--- config.mk ---
export PLATFORM = ihp-sg13g2
export DESIGN_NAME = acc_serial
export DESIGN_NICKNAME = d
export VERILOG_FILES = /design/src/rtl/acc_pkg.sv /design/src/rtl/acc_sipo.sv /design/src/rtl/acc_serial.sv
export SDC_FILE = /design/constraint.sdc
export NUM_CORES = 1
export LEC_CHECK = 0
export ABC_AREA = 1
export BUFFER_PORTS_ARGS = -buffer_cell sg13g2_buf_4
export CORE_MARGIN = 20
export CORE_UTILIZATION = 25
export CTS_BUF_LIST = sg13g2_buf_16
export DETAILED_ROUTE_END_ITERATION = 12
export MAX_ROUTING_LAYER = Metal4
export PLACE_DENSITY_LB_ADDON = 0.2
export SKIP_LAST_GASP = 1
export SYNTH_ARGS = -nofsm -noshare
export SYNTH_HDL_FRONTEND = slang
export SYNTH_SLANG_ARGS = --single-unit
export TNS_END_PERCENT = 50
--- constraint.sdc ---
create_clock -name clk -period 3.45 [get_ports clk]
set_clock_uncertainty 0.2 [all_clocks]
set_input_delay 0.1725 -clock clk [delete_from_list [all_inputs] [get_ports clk]]
set_output_delay 0.1725 -clock clk [all_outputs]
set_load 0.01 [all_outputs]
--- src/rtl/acc_pkg.sv ---
// Shared defaults, FSM state type and counter sizing for the serial accumulator.
package acc_pkg;

  localparam int unsigned WORD_W = 32;
  localparam int unsigned ACC_W  = 128;
  localparam int unsigned CNT_W  = $clog2(WORD_W);

  typedef enum logic [1:0] {
    IDLE  = 2'd0,
    SHIFT = 2'd1,
    WAIT  = 2'd2
  } acc_state_t;

  // Bit-counter width for a given word width; never narrower than one bit.
  function automatic int unsigned cnt_width(input int unsigned w);
    return (w > 1) ? $clog2(w) : 1;
  endfunction

endpackage

--- src/rtl/acc_sipo.sv ---
// Serial-in/parallel-out shift register with a down-counting bit counter.
// word_c/done_c are combinational so the word is usable on the edge that samples its LSB.
module acc_sipo #(
  parameter int unsigned WORD_W = acc_pkg::WORD_W
) (
  input  logic              clk,
  input  logic              nRst,
  input  logic              load,
  input  logic              shift,
  input  logic              rx,
  output logic [WORD_W-1:0] word_c,
  output logic              done_c
);
  import acc_pkg::*;

  localparam int unsigned BIT_CNT_W = cnt_width(WORD_W);

  logic [WORD_W-2:0]    sh;
  logic [BIT_CNT_W-1:0] cnt;

  // The incoming bit completes the word without waiting for another edge.
  assign word_c = {sh, rx};
  assign done_c = shift && (cnt == '0);

  always_ff @(posedge clk) begin
    if (nRst) begin
      sh  <= '0;
      cnt <= '0;
    end else if (load) begin
      sh  <= '0;
      cnt <= BIT_CNT_W'(WORD_W - 1);
    end else if (shift) begin
      sh  <= word_c[WORD_W-2:0];
      cnt <= cnt - BIT_CNT_W'(1);
    end
  end

endmodule

--- src/rtl/acc_serial.sv ---
// Bit-serial 32-bit word receiver feeding a wide running accumulator.
// Define ACC_OVF_EN to add the sticky carry-out flag `ovf`.
module acc_serial #(
  parameter int unsigned WORD_W = acc_pkg::WORD_W,
  parameter int unsigned ACC_W  = acc_pkg::ACC_W
) (
  input  logic             clk,
  input  logic             nRst,
  input  logic             rx,
  input  logic             add,
  input  logic             clear,
  output logic [ACC_W-1:0] big
`ifdef ACC_OVF_EN
  ,
  output logic             ovf
`endif
);
  import acc_pkg::*;

  acc_state_t        state;
  logic              load_c;
  logic              shift_c;
  logic              done_c;
  logic [WORD_W-1:0] word_c;

  // A low rx while enabled in IDLE is the start bit.
  assign load_c  = (state == IDLE) && add && !rx;
  assign shift_c = (state == SHIFT) && add;

  acc_sipo #(
    .WORD_W (WORD_W)
  ) u_sipo (
    .clk    (clk),
    .nRst   (nRst),
    .load   (load_c),
    .shift  (shift_c),
    .rx     (rx),
    .word_c (word_c),
    .done_c (done_c)
  );

`ifdef ACC_OVF_EN
  localparam int unsigned SUM_W = ACC_W + 1;
  logic [ACC_W:0] sum_c;
  assign sum_c = {1'b0, big} + SUM_W'(word_c);
`else
  logic [ACC_W-1:0] sum_c;
  assign sum_c = big + ACC_W'(word_c);
`endif

  // Frame FSM plus accumulator; clear overrides a completing word but not the FSM.
  always_ff @(posedge clk) begin
    if (nRst) begin
      state <= IDLE;
      big   <= '0;
`ifdef ACC_OVF_EN
      ovf   <= 1'b0;
`endif
    end else begin
      case (state)
        IDLE:    if (load_c) state <= SHIFT;
        SHIFT: begin
          if (!add)        state <= IDLE;
          else if (done_c) state <= WAIT;
        end
        WAIT:    if (!add) state <= IDLE;
        default: state <= IDLE;
      endcase

      if (clear) begin
        big <= '0;
`ifdef ACC_OVF_EN
        ovf <= 1'b0;
`endif
      end else if (done_c) begin
        big <= sum_c[ACC_W-1:0];
`ifdef ACC_OVF_EN
        ovf <= ovf | sum_c[ACC_W];
`endif
      end
    end
  end

endmodule

### After elaboration in Yosys (flattened, before gate mapping)

Cells that the tools add are included.

| storage, ports and cells | value |
|---|---|
| bits in latches | 0 |
| flip-flop bits (word level) | 166 |
| bits of input ports | 5 |
| bits in read-only memories | 0 |
| memories | 0 |
| bits in writable memories | 0 |

| operators by class | value |
|---|---|
| div/mod/pow operators | 0 |
| $mul | 0 |
| shifts and indexed selects | 0 |
| bitwise logic cells | 0 |
| order comparisons | 0 |
| muxes and demuxes | 7 |
| add/sub/neg operators | 2 |
| reduce and logical (&&, ||, !) cells | 11 |
| equal/unequal tests | 5 |

Operators with widths:

| cell | count |
|---|---|
| $add 128x32->128 | 1 |
| $mux 5 | 2 |
| $mux 2 | 4 |
| $pmux 2 s3 | 1 |
| $logic_not 5->1 | 1 |
| $sub 5x1->5 const B | 1 |
| $logic_and 1x1->1 | 4 |
| $ne 2x2->1 const B | 2 |
| $reduce_or 2->1 | 2 |
| $ne 3x3->1 const B | 1 |
| $reduce_and 3->1 | 1 |
| $eq 2x1->1 const B | 1 |
| $eq 2x2->1 const B | 1 |
| $logic_not 2->1 | 1 |
| $reduce_bool 2->1 | 1 |
| $logic_not 1->1 | 1 |

### Depth between registers and ports, before layout

Gate-level depths: netlist (run 1).

| logic depth | value |
|---|---|
| depth after elaboration | 6 |
| gate-level depth with buffers | 32 |

### By module

Synthesis (run 1) repeated with hierarchy kept, for this count alone.

| unflattened totals | value |
|---|---|
| cells, all modules | 1355 |
| area total of the unflattened synthesis | 18024.2 µm² |

By module, submodules not included:

| module | area an instance (µm²) | times used | seq. area each (µm²) | cells each |
|---|---|---|---|---|
| acc_serial | 15300.8 | 1 | 6368.5 | 1204 |
| acc_sipo | 2723.4 | 1 | 1763.6 | 151 |

### Worst setup path after synthesis (run 1)

Ideal clock, no wire load.

| timing | value |
|---|---|
| path kind | reg2reg |
| start | reg big[1] |
| end | reg big[112] |
| path slack | 957 ps |
| cell stages (with the launch flop) | 29 |
| setup time | 119 ps |
| data arrival time | 2174 ps |
| required time | 3131 ps |
| cells stage by stage | dfrbpq_1 -> xor2_1 -> nand2_2 -> nand2_2 -> nand3_1 -> nand2_2 -> nand2_2 -> nand2_2 -> nand2_2 -> nand2_2 -> nand2_2 -> nand2_2 -> nand3_1 -> nand2_2 -> nand2_2 -> nand2_2 -> nand2_2 -> nand2_2 -> nand3_1 -> nand2_2 -> nand4_1 -> buf_4 -> nor3_2 -> nand4_1 -> buf_4 -> nor3_2 -> nand3_1 -> nand2_1 -> nor2b_2 |

| between the ends | value |
|---|---|
| cells in the longest elaborated chain, start to end | 1 |

RTL lines:

| what | RTL line | source |
|---|---|---|
| from (decl) | acc_serial.sv:12 | `output logic [ACC_W-1:0] big` |
| from (signal assigned) | acc_serial.sv:76 | `big <= sum_c[ACC_W-1:0];` |
| $add 128x32->128 | acc_serial.sv:48 | `assign sum_c = big + ACC_W'(word_c);` |

Every way passes these cells.
A chain may end at the register's enable or synchronous reset.

### Final worst setup path (run 1)

| timing | value |
|---|---|
| start | in rx |
| end | reg big[112] |

| between the ends | value |
|---|---|
| cells in the longest elaborated chain, start to end | 1 |

RTL lines:

| what | RTL line | source |
|---|---|---|
| from (decl) | acc_serial.sv:9 | `input logic rx,` |
| $add 128x32->128 | acc_serial.sv:48 |  |

Every way passes these cells.

==> results of run 1 <==
[how the worst max path moves through the flow]
stage	from	end	slack, ns
final	rx	big[112]	0.44
after global routing	rx	big[112]	0.13
after CTS	rx	big[112]	0.45
after detailed placement	rx	big[112]	0.48
after global placement	rx	big[112]	0.50
after floorplan	big[1]	big[112]	0.96
[worst max-delay path: cells and delay by family]
family,cells,cell delay (ns)
buffers and inverters,3,0.52
and+or+nand+nor,26,2.30
[layout make-up]
class,instances,area [um^2],area share
flip-flops and latches,166,8130,0.354
tie cells,166,1200,0.0525
multi-input cells,901,8010,0.349
clock buffers,49,2220,0.0968
clock inverters,6,32.7,0.00142
repair buffers,187,2360,0.103
inverters,183,998,0.0435
[power by group]
part,internal [W],switching (W)
logic,0.0000258,0.0000707
registers,0.00262,0.00000547
clock network,0.00206,0.000791
total,0.00471,0.000868
[flip-flops by register name (all words and copies together) (netlist names)]
name / count
u_sipo.cnt: 5
state: 2
big: 128
u_sipo.sh: 31
[cells by family (layout without fill, tap and decap cells)]
logic type,Yosys count,after routing,share of synthesized area
simple gates,609,609,0.293
compound gates,258,258,0.137
flops,166,166,0.466
buf+inv,223,425,0.0756
other cells,1,166,0.000415
xor+xnor,34,34,0.0283
[cells in the final DEF (no fill, tap or decap), types with 25 or more instances in the layout]
master | Yosys | routed
o21ai_1 | 94 | 94
nand2_1 | 220 | 220
nand3_1 | 32 | 32
a21oi_1 | 151 | 151
nand2_2 | 25 | 25
buf_1 | 34 | 50
dfrbpq_1 | 166 | 166
tiehi | 1 | 166
buf_4 | 4 | 132
inv_1 | 182 | 188
nor3_1 | 77 | 77
nor2_1 | 136 | 136
buf_16 | 0 | 49
[stage by stage]
stage	util	instance area (um^2)	setup slack, ns
after global placement	0.299	20600	0.505
after detailed placement	0.299	20600	0.481
after CTS	0.333	23000	0.448
after floorplan	-	18700	0.957
after global routing	0.333	23000	0.132
final	0.333	23000	0.441
[metal layers]
layer / track usage / part of all wire / vias up
Metal1: - / - / 4909
Metal4: 0.000367 / 0.015 / 0
Metal2: 0.140 / 0.54 / 3886
Metal5: - / 0 / -
Metal3: 0.0933 / 0.45 / 106
[what timing repair did]
action                                  4_1_cts  5_1_grt
setup buffers                                 0        0
endpoints found under the hold margin        11        0
hold buffers                                  5        0
endpoints found under the setup margin        0        0
==> impl_metrics.env, run 1 <==
export IMPL_crit_path_end_kind="flip-flop"
export IMPL_critPathMostFrequentCell="nand2_2"
export IMPL_path_class="input port to flip-flop"
export IMPL_avgSynthCellArea_um2=13.5
export IMPL_overflow=0
export IMPL_timing_fmax_mhz=332
export IMPL_path_max_fanout=6
export IMPL_tns_ns=0
export IMPL_slowest_stage="dlygate4sd3_1"
export IMPL_power_density_nw_per_um2=243
export IMPL_cap_violations=0
export IMPL_drive_gt1_frac=0.138
export IMPL_hold_viol=0
export IMPL_die_area_um2=92600
export IMPL_fillers=4561
export IMPL_min_path_type="flip-flop to flip-flop"
export IMPL_clock_tree_root_cell="buf_16"
export IMPL_grt_first_pass_wirelength_um=61900
export IMPL_cts_sinks=166
export IMPL_worstPathArrival_ns=2.98
export IMPL_ir_drop_mv=4.47
export IMPL_antenna_found_initial=0
export IMPL_hold_ws_ns=0.108
export IMPL_yosys_area_top_type="dfrbpq_1"
export IMPL_dp_cells=1598
export IMPL_ant_nets=0
export IMPL_drv_slew=0
export IMPL_fin_cells=1658
export IMPL_areaGrowthSynthToFinish_pct=31.4
export IMPL_drt_iter0_drc=314
export IMPL_drc_errors=0
export IMPL_postCtsResizedCells=0
export IMPL_synthFlopType="dfrbpq_1"
export IMPL_io_pins=133
export IMPL_r2r_start="big[1]"
export IMPL_finalPower_w=0.00558
export IMPL_synth_top_cells_by_count="nand2_1 (220), inv_1 (182), dfrbpq_1 (166)"
export IMPL_vias_per_cell=5.37
export IMPL_place_congestion=0.638
export IMPL_reg2reg_slack_ns=0.52
export IMPL_power_leakage_nw=2980
export IMPL_drt_pass1_iterations=4
export IMPL_r2r_end="big[112]"
export IMPL_wl_metal3_um=17800
export IMPL_rsz0062_at_grt="no"
export IMPL_coreArea_um2=68900
export IMPL_syn_instance_count=1291
export IMPL_ff2ff_path_depth=26
export IMPL_post_route_min_period_ns=3.01
export IMPL_post_synth_instance_area_um2=17500
export IMPL_cp_required_ns=3.43
export IMPL_cts_tree="done"
export IMPL_yosysWarnings=1
export IMPL_grt_max_degree=17
export IMPL_drv_fanout=1
export IMPL_wl_metal4_um=619
export IMPL_wl_metal2_um=21600
export IMPL_hp_start="big[121]"
export IMPL_first_global_vias=9121
export IMPL_worst_pin_slew_ns=0.374
export IMPL_yosysMostFrequentCell="nand2_1"
export IMPL_portBuffers=132
export IMPL_violations="fanout limit"
export IMPL_clock_path_buffers=3
export IMPL_initial_utilization=0.254
export IMPL_vias=8901
export IMPL_wl_per_cell_um=24.1
export IMPL_antenna_cells=0
export IMPL_slowest_delay_ns=0.35
export IMPL_insertion_delay_ns=0.30
export IMPL_status="finished with violations"
export IMPL_grt_usage=0.0790
export IMPL_rows=69
export IMPL_die_h_um=304
export IMPL_totalWireLength_um=40000
export IMPL_yosysSeqAreaShare=0.466
export IMPL_nNetsFinal=1659
export IMPL_setup_viol=0
export IMPL_max_slew_margin=0.851
export IMPL_num_tap_cells=0
export IMPL_cp_start_kind="input port"
export IMPL_min_to="big[121]"
export IMPL_netlist_area_leader_share=0.466
export IMPL_dp_hpwl_um=32700
export IMPL_hold_depth=1
export IMPL_synth_area_top_cells="dfrbpq_1 (47%), nand2_1 (9.1%), a21oi_1 (7.8%)"
export IMPL_synth_seq_cells=166
export IMPL_synth_distinct_cells=32
export IMPL_h_tree_depth=5
export IMPL_finalCritPeriodShare=0.872
export IMPL_clk_pin_slew_ns=0.02
export IMPL_die_w_um=304
export IMPL_cts_buffers=49
(Power assumes the default switching activity.)
==> run 2: changes to the inputs <==
Settings changed: CORE_UTILIZATION 25 to 35.
==> impl_metrics.env, run 2 (synthesis gave the netlist of run 1 again) <==
export IMPL_rsz0062_at_grt="no"
export IMPL_slowest_delay_ns=0.36
export IMPL_clk_pin_slew_ns=0.02
export IMPL_power_leakage_nw=1750
export IMPL_areaGrowthSynthToFinish_pct=31.1
export IMPL_largest_reg_flops=128
export IMPL_initial_utilization=0.357
export IMPL_path_class="input port to flip-flop"
export IMPL_overflow=0
export IMPL_cts_buffers=49
export IMPL_power_density_nw_per_um2=242
export IMPL_cp_start_kind="input port"
export IMPL_postCtsSetupRepairBufs=0
export IMPL_ant_nets=0
export IMPL_status="finished with violations"
export IMPL_drive_gt1_frac=0.138
export IMPL_die_area_um2=69400
export IMPL_grt_max_degree=17
export IMPL_io_pins=133
export IMPL_top_regs="big: 128 flops, u_sipo.sh: 31 flops, u_sipo.cnt: 5 flops"
export IMPL_crit_path_end_kind="flip-flop"
export IMPL_postCtsResizedCells=0
export IMPL_coreArea_um2=48900
export IMPL_timing_fmax_mhz=338
export IMPL_finalCritPeriodShare=0.858
export IMPL_wl_per_cell_um=22.7
export IMPL_insertion_delay_ns=0.29
export IMPL_worstPathArrival_ns=2.93
export IMPL_setup_viol=0
export IMPL_rows=58
export IMPL_post_route_min_period_ns=2.96
export IMPL_antenna_cells=0
export IMPL_critPathMostFrequentCell="nand2_2"
export IMPL_cts_sinks=166
export IMPL_cap_violations=0
export IMPL_cts_tree="done"
export IMPL_grt_usage=0.101
export IMPL_wl_metal4_um=952
export IMPL_clock_path_buffers=3
export IMPL_nNetsFinal=1654
export IMPL_portBuffers=132
export IMPL_h_tree_depth=5
export IMPL_cp_required_ns=3.42
export IMPL_min_path_type="input port to flip-flop"
export IMPL_path_max_fanout=5
export IMPL_largest_register="big"
export IMPL_dp_hpwl_um=30400
export IMPL_place_congestion=0.648
export IMPL_drc_errors=0
export IMPL_fin_util=0.468
export IMPL_vias=8940
export IMPL_drt_iter0_drc=410
export IMPL_die_w_um=263
export IMPL_layout_commonest_cell="nand2_1"
export IMPL_max_slew_margin=0.855
export IMPL_drv_slew=0
export IMPL_fillers=2966
export IMPL_first_global_vias=9213
export IMPL_wl_metal3_um=16000
export IMPL_totalWireLength_um=37600
export IMPL_worst_pin_slew_ns=0.362
export IMPL_antenna_found_initial=0
export IMPL_ir_drop_mv=15.8
export IMPL_tns_ns=0
export IMPL_grt_first_pass_wirelength_um=60200
export IMPL_num_tap_cells=0
export IMPL_die_h_um=263
export IMPL_wl_metal2_um=20700
export IMPL_final_cell_mix="nand2_1 (220), inv_1 (188), dfrbpq_1 (166), tiehi (166), a21oi_1 (151)"
export IMPL_drv_fanout=1
export IMPL_slowest_stage="dlygate4sd3_1"
export IMPL_violations="fanout limit"
export IMPL_drt_pass1_iterations=4
export IMPL_hold_viol=0
export IMPL_vias_per_cell=5.41
export IMPL_clock_tree_root_cell="buf_16"
export IMPL_holdBufCountCts=2
-- run 2: where the power goes --
group / total (W) / internal [W] / switching (W)
clock: 0.00283 / 0.00206 / 0.000765
combinational: 0.0000942 / 0.0000236 / 0.0000705
sequential: 0.00263 / 0.00262 / 0.00000535
total: 0.00555 / 0.00471 / 0.000841
-- run 2: final timing paths --
kind	endpoint	slack [ns]	from	cells after the start
worst max-delay path	big[120]	0.49	rx	32
worst max register to register	big[120]	0.57	big[1]	29
worst min-delay path	state[0]	0.05	nRst	3
worst min register to register	u_sipo.cnt[4]	0.11	u_sipo.cnt[4]	2
-- run 2: layout make-up --
type | instances | area, um^2 | share of cell area
clock buffer | 49 | 2220 | 0.0971
tie | 166 | 1200 | 0.0526
timing repair buffer | 182 | 2300 | 0.100
sequential | 166 | 8130 | 0.355
clock inverter | 6 | 32.7 | 0.00143
inverter | 183 | 998 | 0.0436
multi-input combinational | 901 | 8010 | 0.350
-- run 2: metal layers --
layer   part of all wire  up-vias  GRT usage
Metal2              0.55     3925      0.184
Metal3              0.42      136      0.114
Metal4             0.025        0    0.00169
Metal5                 0        -          -
Metal1                 -     4879          -
-- run 2: stage by stage --
stage | cells | total power [W] | hold WS (ns) | setup WS (ns) | area (um^2)
6_report | 1653 | 0.00555 | 0.0477 | 0.488 | 22900
5_1_grt | 1653 | 0.00568 | 0.0536 | 0.190 | 22900
3_5_place_dp | 1596 | 0.00274 | 0.100 | 0.559 | 20600
2_1_floorplan | 1456 | 0.00271 | 0.0788 | 0.957 | 18700
3_3_place_gp | 1596 | 0.00274 | 0.0944 | 0.629 | 20600
4_1_cts | 1653 | 0.00558 | 0.0311 | 0.507 | 22900
-- run 2: worst max-delay path: cells and delay by family --
kind          cells  cell delay (ns)
simple gates     28             2.06
buf+inv           4             0.70
